### src/rtl/signal_status_monitor.sv
// signal_status_monitor
// Debounces the raw activity flag into a signal-present status with
// hysteresis, counts loss-of-signal events, keeps a sticky loss flag and
// emits single-cycle acquire/loss event pulses. All outputs are registered.
module signal_status_monitor #(
  parameter int unsigned C_ACQ  = 1000,
  parameter int unsigned C_HOLD = 100,
  parameter int unsigned CNT_W  = 16
) (
  input  logic             clk,
  input  logic             resetn,
  input  logic             act,
  input  logic             clr_sticky,
  input  logic             clr_cnt,
  output logic             present,
  output logic [1:0]       state,
  output logic             acq_pulse,
  output logic             loss_pulse,
  output logic             lost_sticky,
  output logic [CNT_W-1:0] loss_cnt
);

  localparam int unsigned C_MAX = (C_ACQ > C_HOLD) ? C_ACQ : C_HOLD;
  localparam int unsigned TW    = $clog2(C_MAX + 1);

  // Terminal timer values: tmr+1 == C is evaluated as tmr == C-1 so the
  // comparison never needs a bit wider than the timer itself.
  localparam logic [TW-1:0] ACQ_LAST  = TW'(C_ACQ - 1);
  localparam logic [TW-1:0] HOLD_LAST = TW'(C_HOLD - 1);

  typedef enum logic [1:0] {
    S_LOST    = 2'd0,
    S_ACQ     = 2'd1,
    S_PRESENT = 2'd2,
    S_LOSING  = 2'd3
  } state_t;

  state_t        st;
  logic [TW-1:0] tmr;

  assign state = st;

  // Qualification FSM together with the event pulses, sticky flag and counter.
  // Clears are applied first; a loss event in the same cycle overrides them
  // (sticky set wins, counter restarts at 1 instead of 0).
  always_ff @(posedge clk or negedge resetn) begin
    if (!resetn) begin
      st          <= S_LOST;
      tmr         <= '0;
      present     <= 1'b0;
      acq_pulse   <= 1'b0;
      loss_pulse  <= 1'b0;
      lost_sticky <= 1'b0;
      loss_cnt    <= '0;
    end else begin
      acq_pulse  <= 1'b0;
      loss_pulse <= 1'b0;
      if (clr_sticky) lost_sticky <= 1'b0;
      if (clr_cnt)    loss_cnt    <= '0;

      case (st)
        S_LOST: begin
          if (act) begin
            if (C_ACQ == 1) begin
              st        <= S_PRESENT;
              present   <= 1'b1;
              acq_pulse <= 1'b1;
              tmr       <= '0;
            end else begin
              st  <= S_ACQ;
              tmr <= TW'(1);
            end
          end else begin
            tmr <= '0;
          end
        end

        S_ACQ: begin
          if (!act) begin
            st  <= S_LOST;
            tmr <= '0;
          end else if (tmr == ACQ_LAST) begin
            st        <= S_PRESENT;
            present   <= 1'b1;
            acq_pulse <= 1'b1;
            tmr       <= '0;
          end else begin
            tmr <= tmr + 1'b1;
          end
        end

        S_PRESENT: begin
          if (!act) begin
            if (C_HOLD == 1) begin
              st          <= S_LOST;
              present     <= 1'b0;
              loss_pulse  <= 1'b1;
              lost_sticky <= 1'b1;
              tmr         <= '0;
              if (clr_cnt)              loss_cnt <= CNT_W'(1);
              else if (loss_cnt != '1)  loss_cnt <= loss_cnt + 1'b1;
            end else begin
              st  <= S_LOSING;
              tmr <= TW'(1);
            end
          end else begin
            tmr <= '0;
          end
        end

        S_LOSING: begin
          if (act) begin
            st  <= S_PRESENT;
            tmr <= '0;
          end else if (tmr == HOLD_LAST) begin
            st          <= S_LOST;
            present     <= 1'b0;
            loss_pulse  <= 1'b1;
            lost_sticky <= 1'b1;
            tmr         <= '0;
            if (clr_cnt)              loss_cnt <= CNT_W'(1);
            else if (loss_cnt != '1)  loss_cnt <= loss_cnt + 1'b1;
          end else begin
            tmr <= tmr + 1'b1;
          end
        end

        default: begin
          st      <= S_LOST;
          present <= 1'b0;
          tmr     <= '0;
        end
      endcase
    end
  end

endmodule

### config.mk
export PLATFORM = ihp-sg13g2
export DESIGN_NAME = signal_status_monitor
export DESIGN_NICKNAME = d
export VERILOG_FILES = /design/src/rtl/signal_status_monitor.sv
export SDC_FILE = /design/constraint.sdc
export NUM_CORES = 1
export LEC_CHECK = 0
export ABC_AREA = 1
export BUFFER_PORTS_ARGS = -buffer_cell sg13g2_buf_1
export CAP_MARGIN = 20
export CORE_MARGIN = 22
export CORE_UTILIZATION = 47
export CTS_CLUSTER_SIZE = 8
export DETAILED_ROUTE_END_ITERATION = 10
export PLACE_DENSITY = 0.71
export SYNTH_ARGS = -nofsm -noshare
export SYNTH_HDL_FRONTEND = slang
export SYNTH_SLANG_ARGS = --single-unit
### constraint.sdc
create_clock -name clk -period 3.7 [get_ports clk]
set_input_delay 0.74 -clock clk [delete_from_list [all_inputs] [get_ports clk]]
set_output_delay 0.74 -clock clk [all_outputs]
set_load 0.03 [all_outputs]
### ihp-sg13g2_excerpts/config.mk
# Some lines of ihp-sg13g2/config.mk
# The design's config.mk overrides what is set with ?=.
export DONT_USE_CELLS += \
sg13g2_lgcp_1 \
sg13g2_sighold \
sg13g2_slgcp_1 \
sg13g2_dfrbp_2
export MIN_ROUTING_LAYER    ?= Metal2
export MAX_ROUTING_LAYER    ?= Metal5
### ihp-sg13g2_excerpts/tech.lef
# Some lines of ihp-sg13g2/lef/sg13g2_tech.lef
LAYER Metal2
  TYPE ROUTING ;
  DIRECTION VERTICAL ;
  PITCH 0.48 ;
  WIDTH 0.20 ;
END Metal2
LAYER Metal3
  TYPE ROUTING ;
  DIRECTION HORIZONTAL ;
  PITCH 0.42 ;
  WIDTH 0.20 ;
END Metal3
LAYER Metal4
  TYPE ROUTING ;
  DIRECTION VERTICAL ;
  PITCH 0.48 ;
  WIDTH 0.20 ;
END Metal4
LAYER Metal5
  TYPE ROUTING ;
  DIRECTION HORIZONTAL ;
  PITCH 0.42 ;
  WIDTH 0.20 ;
END Metal5
# Some lines of ihp-sg13g2/lef/sg13g2_stdcell.lef
SITE CoreSite
  CLASS CORE ;
  SIZE 0.48 BY 3.78 ;
END CoreSite
### ihp-sg13g2_excerpts/setRC.tcl
# Some lines of ihp-sg13g2/setRC.tcl
# Resistance in kohm and capacitance in pF, per um of wire. Final timing uses extracted values instead.
set_layer_rc -layer Metal2 -resistance 2.53519E-03 -capacitance 1.69121E-04
set_layer_rc -layer Metal3 -resistance 1.54329E-03 -capacitance 1.82832E-04
set_layer_rc -layer Metal4 -resistance 6.31424E-04 -capacitance 1.66454E-04
set_layer_rc -layer Metal5 -resistance 6.84051E-04 -capacitance 8.57431E-05
set_wire_rc -signal -resistance 2.07259E-03 -capacitance 1.73072E-04
set_wire_rc -clock -resistance 2.48603E-03 -capacitance 1.44812E-04
### ihp-sg13g2_excerpts/cells.lib
/* An excerpt, not the whole library; the values are those that the flow read. Cells: for some kinds
   of gate, the type with the most instances after synthesis (run 1). Some cells of the worst setup
   path after synthesis (run 1) are included. Some of that path's arcs have their delay table, in
   full. Further tables are examples, with their first few index points only. Everything else is
   left out. */
/* ihp-sg13g2/lib/sg13g2_stdcell_typ_1p20V_25C.lib */
library (sg13g2_stdcell_typ_1p20V_25C) {
  delay_model : table_lookup;
  capacitive_load_unit (1,pf);
  leakage_power_unit : "1pW";
  time_unit : "1ns";
  voltage_unit : "1V";
  nom_temperature : 25;
  nom_voltage : 1.2;
  operating_conditions (sg13g2_stdcell_typ_1p20V_25C) {
    process : 1;
    temperature : 25;
    voltage : 1.2;
  }
  lu_table_template (TIMING_DELAY_7x7ds1) {
    variable_1 : input_net_transition;
    variable_2 : total_output_net_capacitance;
  }
  power_lut_template (passive_POWER_7x1ds1) {
    variable_1 : input_transition_time;
  }
  cell (sg13g2_buf_8) {
    area : 23.5872;
    pin (X) {
      direction : "output";
      function : "A";
      timing () {
        related_pin : "A";
        timing_sense : positive_unate;
        timing_type : combinational;
        cell_rise (TIMING_DELAY_7x7ds1) {
          index_1 ("0.0186, 0.0966, 0.174, 0.3294, 0.6408, 1.263, 2.5074");
          index_2 ("0.001, 0.1872, 0.312, 0.5184, 0.864, 1.44, 2.4");
          values ( \
            "0.0558704, 0.128711, 0.172578, 0.244419, 0.365035, 0.565099, 0.898737", \
            "0.0936785, 0.167695, 0.211413, 0.283443, 0.403843, 0.604508, 0.938082", \
            "0.118276, 0.194256, 0.23788, 0.309986, 0.430223, 0.630608, 0.964049", \
            "0.153844, 0.234287, 0.277558, 0.348997, 0.468887, 0.668695, 1.00243", \
            "0.202884, 0.292883, 0.335451, 0.406911, 0.526009, 0.725633, 1.05896", \
            "0.269509, 0.377137, 0.419155, 0.489546, 0.608051, 0.806617, 1.13888", \
            "0.359444, 0.487487, 0.536873, 0.606497, 0.725066, 0.923544, 1.25452" \
          );
        }
      }
    }
    pin (A) {
      direction : "input";
      capacitance : 0.00856578;
    }
  }
  cell (sg13g2_dfrbpq_1) {
    area : 48.9888;
    cell_leakage_power : 510.516;
    pin (Q) {
      direction : "output";
      function : "IQ";
    }
    pin (CLK) {
      direction : "input";
      capacitance : 0.00276968;
      internal_power () {
        rise_power (passive_POWER_7x1ds1) {
          index_1 ("0.0186, 0.0966");
          values ( \
            "0.0110468, 0.0106605" \
          );
        }
      }
    }
    pin (D) {
      direction : "input";
      capacitance : 0.00141962;
    }
    pin (RESET_B) {
      direction : "input";
      capacitance : 0.00508666;
    }
    ff (IQ,IQN) {
      clear : "RESET_B'";
      clocked_on : "CLK";
      next_state : "D";
    }
  }
  cell (sg13g2_inv_1) {
    area : 5.4432;
    cell_leakage_power : 63.0032;
    pin (Y) {
      direction : "output";
      function : "!(A)";
    }
    pin (A) {
      direction : "input";
      capacitance : 0.00286745;
    }
  }
  cell (sg13g2_nand2_2) {
    area : 10.8864;
    pin (Y) {
      direction : "output";
      function : "!(A*B)";
      timing () {
        related_pin : "A";
        timing_sense : negative_unate;
        timing_type : combinational;
        cell_rise (TIMING_DELAY_7x7ds1) {
          index_1 ("0.0186, 0.0966, 0.174, 0.3294, 0.6408, 1.263, 2.5074");
          index_2 ("0.001, 0.0468, 0.078, 0.1296, 0.216, 0.36, 0.6");
          values ( \
            "0.0204448, 0.0866931, 0.130066, 0.201709, 0.321519, 0.521535, 0.854174", \
            "0.0389719, 0.129352, 0.17423, 0.246253, 0.366263, 0.566894, 0.898911", \
            "0.0479238, 0.162963, 0.213153, 0.287989, 0.408361, 0.608127, 0.94122", \
            "0.0586559, 0.215349, 0.278572, 0.365618, 0.493871, 0.696396, 1.0294", \
            "0.0700427, 0.290943, 0.376267, 0.490198, 0.644725, 0.866484, 1.20814", \
            "0.0791267, 0.387389, 0.510154, 0.665455, 0.870482, 1.14542, 1.53377", \
            "0.0791996, 0.503868, 0.678895, 0.90381, 1.19155, 1.56492, 2.05927" \
          );
        }
      }
    }
    pin (A) {
      direction : "input";
      capacitance : 0.00559162;
    }
    pin (B) {
      direction : "input";
      capacitance : 0.00571313;
    }
  }
  cell (sg13g2_nor2_1) {
    area : 7.2576;
    cell_leakage_power : 82.9235;
    pin (Y) {
      direction : "output";
      function : "!(A+B)";
    }
    pin (A) {
      direction : "input";
      capacitance : 0.00304068;
    }
    pin (B) {
      direction : "input";
      capacitance : 0.00291906;
    }
  }
  cell (sg13g2_nor3_2) {
    area : 16.3296;
    pin (Y) {
      direction : "output";
      function : "!(A+B+C)";
      timing () {
        related_pin : "C";
        timing_sense : negative_unate;
        timing_type : combinational;
        cell_rise (TIMING_DELAY_7x7ds1) {
          index_1 ("0.0186, 0.0966, 0.174, 0.3294, 0.6408, 1.263, 2.5074");
          index_2 ("0.001, 0.0468, 0.078, 0.1296, 0.216, 0.36, 0.6");
          values ( \
            "0.0462979, 0.253526, 0.390759, 0.617562, 0.997037, 1.62928, 2.68308", \
            "0.0695274, 0.282839, 0.420789, 0.648393, 1.02916, 1.66096, 2.71514", \
            "0.0837911, 0.313448, 0.451341, 0.678827, 1.05892, 1.69223, 2.74592", \
            "0.103388, 0.372808, 0.514885, 0.74282, 1.1224, 1.75539, 2.80949", \
            "0.131708, 0.469908, 0.631673, 0.872589, 1.25616, 1.88833, 2.94145", \
            "0.171893, 0.606864, 0.806901, 1.08925, 1.50625, 2.1514, 3.20189", \
            "0.229713, 0.794729, 1.05377, 1.40776, 1.91268, 2.63493, 3.73142" \
          );
        }
      }
    }
    pin (A) {
      direction : "input";
      capacitance : 0.00575969;
    }
    pin (B) {
      direction : "input";
      capacitance : 0.0057518;
    }
    pin (C) {
      direction : "input";
      capacitance : 0.00557185;
    }
  }
}
---- The excerpt's cells in the synthesized netlist (run 1) ----
instances and area
  cell type         count  area (µm²)
  dfrbpq_1          32     1567.6
  inv_1             25     136.1
  nor2_1            21     152.4
  nand2_2           4      43.5
  nor3_2            3      49.0
  buf_8             1      23.6
  other types (16)  111    1132.2
  all cells         197    3104.4

---- Slew, load and delay along the worst setup path after synthesis (run 1) ----
No wires, ideal clock.
launch
  path kind ............................... register to register
  launch clock arrival .................... 0.0000 ns
arcs
  cell type  timing arc  edges         input slew (ns)  fanout  load capacitance (pF)  arc delay (ns)
  dfrbpq_1   CLK -> Q    rise -> rise  0.0000           4       0.0434                 0.2679
  nand2_2    B -> Y      rise -> fall  0.1831           3       0.0136                 0.1084
  nor3_2     C -> Y      fall -> rise  0.0789           4       0.0132                 0.1208
  nand4_1    A -> Y      rise -> fall  0.1251           3       0.0133                 0.1954
  nor3_2     C -> Y      fall -> rise  0.1929           3       0.0106                 0.1351
  nand4_1    A -> Y      rise -> fall  0.1254           4       0.0162                 0.2204
  nor3_2     C -> Y      fall -> rise  0.2213           4       0.0118                 0.1465
  nand3_1    A -> Y      rise -> fall  0.1360           3       0.0112                 0.1492
  nand2_2    A -> Y      fall -> rise  0.1340           3       0.0147                 0.0739
  buf_8      A -> X      rise -> rise  0.0601           10      0.0581                 0.0985
  nand2_2    A -> Y      rise -> fall  0.0435           1       0.0055                 0.0450
  nand2_2    A -> Y      fall -> rise  0.0372           1       0.0014                 0.0255
at the end point
  data arrival time ....................... 1.5866 ns
  required time ........................... 3.5830 ns
  path slack .............................. 1.9964 ns

==> flow_summary.yaml, run 1 <==
timing:
  clock.fmax_mhz: 487
  maxSlewViolCount: 0
  worst_pin_slew_ns: 0.320
  final_hold_viol_count: 0
  finalClockSkew_ns: 0.00333
  setup_viol: 0
  slew_headroom_pct: 87.2
  rsz0062_at_grt: "no"
  fin_crit_ns: 2.05
  fin_worst_hold_slack_ns: 0.288
  finalWorstSetupSlack_ns: 1.65
  finalCritPeriodShare_pct: 55.5
  setup_tns_ns: 0
  drv_fanout: 0
cts:
  cts_setup_buffers: 0
  clock_path_buffers: 2
  cts-root-buf: "buf_4"
  cts_resized: 0
  cts_tree: "done"
  insertion_delay_ns: 0.22
  htree_levels: 3
  cts_buffers: 9
  clkTransAtPathRegs_ns: 0.04
  cts.sinks: 32
  cts_hold_buf: 0
placed_design:
  io_buffers: 26
  pre_cts_slack_ns: 1.49
  place_congestion: 0.519
  dp_hpwl_mm: 3.94
grt:
  antenna_found_initial: 0
  grt-ovfl-total: 0
  grt_max_degree: 9
  gr-usage-all-layers_pct: 4.84
  grt_pass1_vias: 1405
  grt_pass1_wl_mm: 8.27
drt:
  drt_iter0_markers: 33
  vias: 1382
  dr.pass1.iters: 4
  final_antenna_net_count: 0
  avgRoutedWirePerCell_um: 21.5
  route.detailed.drc: 0
  vias_per_cell: 5.86
  wl_mm: 5.07
min_path:
  holdCritStartpoint: "tmr[0]"
  min_path_type: "register to register"
  worstHoldEndpoint: "tmr[0]"
  min_delay_path_depth: 1
worst_setup_path:
  cp-end-kind: "register"
  path_class: "register to register"
  arrival_ns: 2.15
  critPathMaxFanout: 7
  r2r_start: "loss_cnt[0]"
  rr_worst_depth: 11
  critPathRequiredTime_ns: 3.80
  cp-startpoint: "loss_cnt[0]"
  r2r_slack_ns: 1.65
  critPathLaunchType: "register"
  reg2reg_to: "loss_cnt[1]"
synthesis:
  ys_seq_area_share_pct: 50.5
  yosysWarnings: 1
  ys_seq_elements: 32
  synth.distinct_cells: 22
  synth_top_area_share_pct: 50.5
  synth_area_per_cell_sq_um: 15.8
  netlist.top_cell.by_area: "dfrbpq_1"
  netlist_area_sq_um: 3100
  synth_most_common_cell: "dfrbpq_1"
  ys.flop_type: "dfrbpq_1"
  syn_nets: 202
  syn_inst: 197
  synth_common_cells: "dfrbpq_1 (32), inv_1 (25), nor2_1 (21), nand2_1 (20), nor2b_2 (18)"
  synth.top_cells.by_area: "dfrbpq_1 (50%), nor2b_2 (7.4%), xnor2_1 (6.1%)"
floorplan:
  dieArea_sq_um: 15700
  core_sq_um: 6440
  ios: 27
  rows: 21
  tap_cells: 0
  die_y_um: 125
  die_w_um: 125
  start_util_pct: 48.2
power_and_ir_drop:
  pwr-share-clk_pct: 22.2
  p_sw_share_pct: 18.2
  power_switching_uw: 135
  irDropWorstVdd_mv: 2.30
  pwr-share-seq_pct: 68.2
  p_leak_nw: 196
  power_density_nw_per_um2: 216
  internal_power_uw: 606
  p_comb_share_pct: 9.6
job:
  maxCapViolations: 0
layout:
  fillers: 386
  fin_nets: 243
  fin_util_pct: 53.4
  antenna_cells: 0
  area_growth_pct: 10.7
  drive_gt1_share_pct: 14.8
outcome:
  status: "complete, no violations"
worst max-delay path by stage:
stage / to
floorplan: loss_cnt[0]
global placement: loss_cnt[14]
detailed placement: loss_cnt[14]
CTS: loss_cnt[1]
global route: loss_cnt[1]
finish: loss_cnt[1]
power by group through the flow:
| stage | combinational, mW | sequential (mW) | clock [mW] |
|---|---|---|---|
| floorplan | 0.0391 | 0.520 | 0 |
| finish | 0.0710 | 0.506 | 0.165 |
| global route | 0.0815 | 0.507 | 0.184 |
| global placement | 0.0704 | 0.511 | 0 |
| detailed placement | 0.0723 | 0.511 | 0 |
| CTS | 0.0727 | 0.506 | 0.171 |
through the flow:
stage	cells	instance area, sq um	total power, mW
after floorplan	197	3100	0.559
after global placement	227	3310	0.581
after detailed placement	227	3310	0.584
after CTS	236	3440	0.750
after global routing	236	3440	0.773
final	236	3440	0.741
kinds of logic (layout without fill, tap and decap cells):
group                  count (synthesis)  in the layout  synth area share (%)
buffers and inverters                 29             68                  5.84
XOR/XNOR                              13             13                  6.08
AND/OR/NAND/NOR                      100            100                  30.3
flip-flops                            32             32                  50.5
AO/OA/AOI/OAI                         23             23                  7.31
routing by layer:
metal   global-route usage, %  wire length (um)
Metal4                      0               155
Metal5                      0                 0
Metal3                   7.48              2290
Metal2                   12.5              2630
registers in the layout (all words and copies together), names as in the netlist:
register	cells
loss_cnt	16
loss_pulse	1
lost_sticky	1
state	2
tmr	10
acq_pulse	1
present	1
area by class of cell:
cell class | instances | area [sq um] | area share, %
multi-input cells | 136 | 1360 | 39.4
inverters | 26 | 143 | 4.17
clock buffers | 9 | 131 | 3.80
repair buffers | 33 | 240 | 6.97
flip-flops and latches | 32 | 1570 | 45.6
worst max-delay path: stages (launching register included):
cell	delay (ns)
dfrbpq_1	0.22
nand2_2	0.09
nor3_2	0.15
nand4_1	0.24
nor3_2	0.16
nand4_1	0.26
nor3_2	0.17
nand3_1	0.17
nand2_2	0.13
buf_1	0.22
nor2b_1	0.07
nor2b_1	0.05
placed cells by master, fill, tap and decap left out:
cell type  netlist  final
a21o_1           5      5
a21oi_1         13     13
and2_1           1      1
buf_1            2     33
buf_4            0      9
dfrbpq_1        32     32
inv_1           25     25
inv_2            1      1
nand2_1         20     20
nand2_2          4      4
nand2b_1         4      4
nand3_1          7      7
nand3b_1         1      1
nand4_1          4      4
nor2_1          21     21
nor2b_1          7      7
nor2b_2         18     18
nor3_1           9      9
nor3_2           3      3
nor4_1           1      1
o21ai_1          5      5
xnor2_1         13     13
No activity file was read; power rests on OpenSTA's default activity.
==> inputs of run 2 (changes only) <==
==> constraint.sdc (replaced) <==
create_clock -name clk -period 2 [get_ports clk]
set_input_delay 0.4 -clock clk [delete_from_list [all_inputs] [get_ports clk]]
set_output_delay 0.4 -clock clk [all_outputs]
set_load 0.03 [all_outputs]
==> run 2 against run 1 <==
Sequential power rose by 85%. Sequential cell count unchanged. Via count decreased by 3.0%. Combinational power increased by 86%. Die area stayed put. Register-to-register slack worse by 1.5 ns. Hold slack about the same. Clock-buffer cell count did not move. Utilization is 0.79 points higher. Sequential share of layout area decreased by 0.66 points. Cell area grew 1.5%. Non-clock buffer count increased by 6. Critical path type unchanged. Largest power group unchanged.
==> flow_summary.yaml, run 2 (synthesis gave the netlist of run 1 again) <==
drt:
  dr.pass1.iters: 4
  drt-metal2-wl_mm: 2.66
  final_antenna_net_count: 0
  wl_mm: 4.95
  drt_iter0_markers: 53
  dr_wl_metal4_um: 31
  metal3_length_mm: 2.26
  avgRoutedWirePerCell_um: 20.5
  routed.top_layer: "Metal4"
  vias: 1340
  route.detailed.drc: 0
  vias_per_cell: 5.54
min_path:
  holdCritStartpoint: "tmr[0]"
  min_delay_path_depth: 1
  min_path_type: "register to register"
  worstHoldEndpoint: "tmr[0]"
layout:
  final_area_sq_um: 3490
  fin_nets: 249
  largest_register: "loss_cnt"
  drive_gt1_share_pct: 14.9
  largest_reg_flops: 16
  area_growth_pct: 12.3
  mostFrequentLayoutCell: "buf_1"
  antenna_cells: 0
  fillers: 362
  final_cells: 242
  final_cell_mix: "buf_1 (38), dfrbpq_1 (32), inv_1 (25), nor2_1 (21), nand2_1 (20)"
job:
  maxCapViolations: 0
grt:
  grt-ovfl-total: 0
  grt_max_degree: 9
  antenna_found_initial: 0
  grt_pass1_wl_mm: 7.88
  grt_pass1_vias: 1357
  gr-usage-all-layers_pct: 4.63
worst_setup_path:
  rr_worst_depth: 11
  critPathLaunchType: "register"
  cp_slowest_cell: "nand4_1"
  reg2reg_to: "loss_cnt[2]"
  arrival_ns: 2.00
  crit_path_frequent_cell: "nor3_2"
  path_cells: "nand2_2 > nor3_2 > nand4_1 > nor3_2 > nand4_1 > nor3_2 > nand3_1 > nand2_2 > buf_4 > nor2b_1 > nor2b_1"
  r2r_slack_ns: 0.1
  cp-end-kind: "register"
  slowest_delay_ns: 0.24
  critPathRequiredTime_ns: 2.10
  path_class: "register to register"
  critPathMaxFanout: 8
  r2r_start: "loss_cnt[0]"
cts:
  cts_tree: "done"
  cts.sinks: 32
  clkTransAtPathRegs_ns: 0.04
  htree_levels: 3
  clock_path_buffers: 2
  cts-root-buf: "buf_4"
  cts_buffers: 9
  insertion_delay_ns: 0.22
placed_design:
  io_buffers: 26
  place_congestion: 0.520
  dp_cells: 231
  dp_hpwl_mm: 3.92
  place_area_sq_um: 3340
floorplan:
  die_y_um: 125
  rows: 21
  die_w_um: 125
  dieArea_sq_um: 15700
  tap_cells: 0
  core_sq_um: 6440
  start_util_pct: 48.2
  ios: 27
timing:
  worst_pin_slew_ns: 0.230
  fin_crit_ns: 1.90
  clock.fmax_mhz: 526
  final_hold_viol_count: 0
  setup_viol: 0
  maxSlewViolCount: 0
  slew_headroom_pct: 90.8
  setup_tns_ns: 0
  drv_fanout: 0
  finalCritPeriodShare_pct: 95.0
  finalClockSkew_ns: 0.00381
power_and_ir_drop:
  irDropWorstVdd_mv: 2.41
  power_density_nw_per_um2: 394
  p_leak_nw: 199
outcome:
  status: "complete, no violations"
run 2: changes by cell type in the layout (fill, tap and decap cells not counted):
cell / change
buf_1: +5
buf_4: +1
run 2: per-layer routing:
layer   track usage [%]  vias up
Metal4                0        0
Metal1                -      746
Metal2             11.5      590
Metal5                0        -
Metal3             7.50        4
run 2: repair_timing:
item | in CTS | in global routing
resized for setup | 0 | 1
endpoints found under the setup margin | 0 | 7
setup buffers | 0 | 2
hold buffers | 0 | 0
run 2: area by class of cell:
type                            count  area [sq um]  share of cell area [%]
Clock buffer                        9           131                    3.75
Inverter                           26           143                    4.11
Multi-Input combinational cell    136          1360                    38.9
Sequential cell                    32          1570                    45.0
Timing Repair Buffer               39           290                    8.32
run 2: critical path, delay by kind of cell, from the launching register on:
kind          cells  cell delay (ns)
buf+inv           1             0.16
flops             1             0.22
simple gates     10             1.39
run 2: power breakdown:
part	internal, mW	total, mW	switching, mW
Combinational	0.0380	0.132	0.0939
Sequential	0.919	0.937	0.0176
Clock	0.164	0.307	0.142
run 2: worst max path at each step:
stage           startpoint     endpoint  slack [ns]
2_1_floorplan  loss_cnt[0]  loss_cnt[0]        0.30
3_3_place_gp   loss_cnt[1]  loss_cnt[2]        0.29
3_5_place_dp   loss_cnt[0]  loss_cnt[2]        0.17
4_1_cts        loss_cnt[0]  loss_cnt[2]        0.16
5_1_grt        loss_cnt[0]  loss_cnt[2]       -0.05
6_report       loss_cnt[0]  loss_cnt[2]         0.1
run 2: stage by stage:
stage	power [mW]	setup slack (ns)	hold slack (ns)	util (%)
floorplan	1.03	0.296	0.260	-
global placement	1.08	0.290	0.278	51.8
detailed placement	1.08	0.171	0.283	51.8
CTS	1.39	0.156	0.294	53.8
global route	1.43	-0.0490	0.311	54.2
finish	1.38	0.0997	0.288	54.2
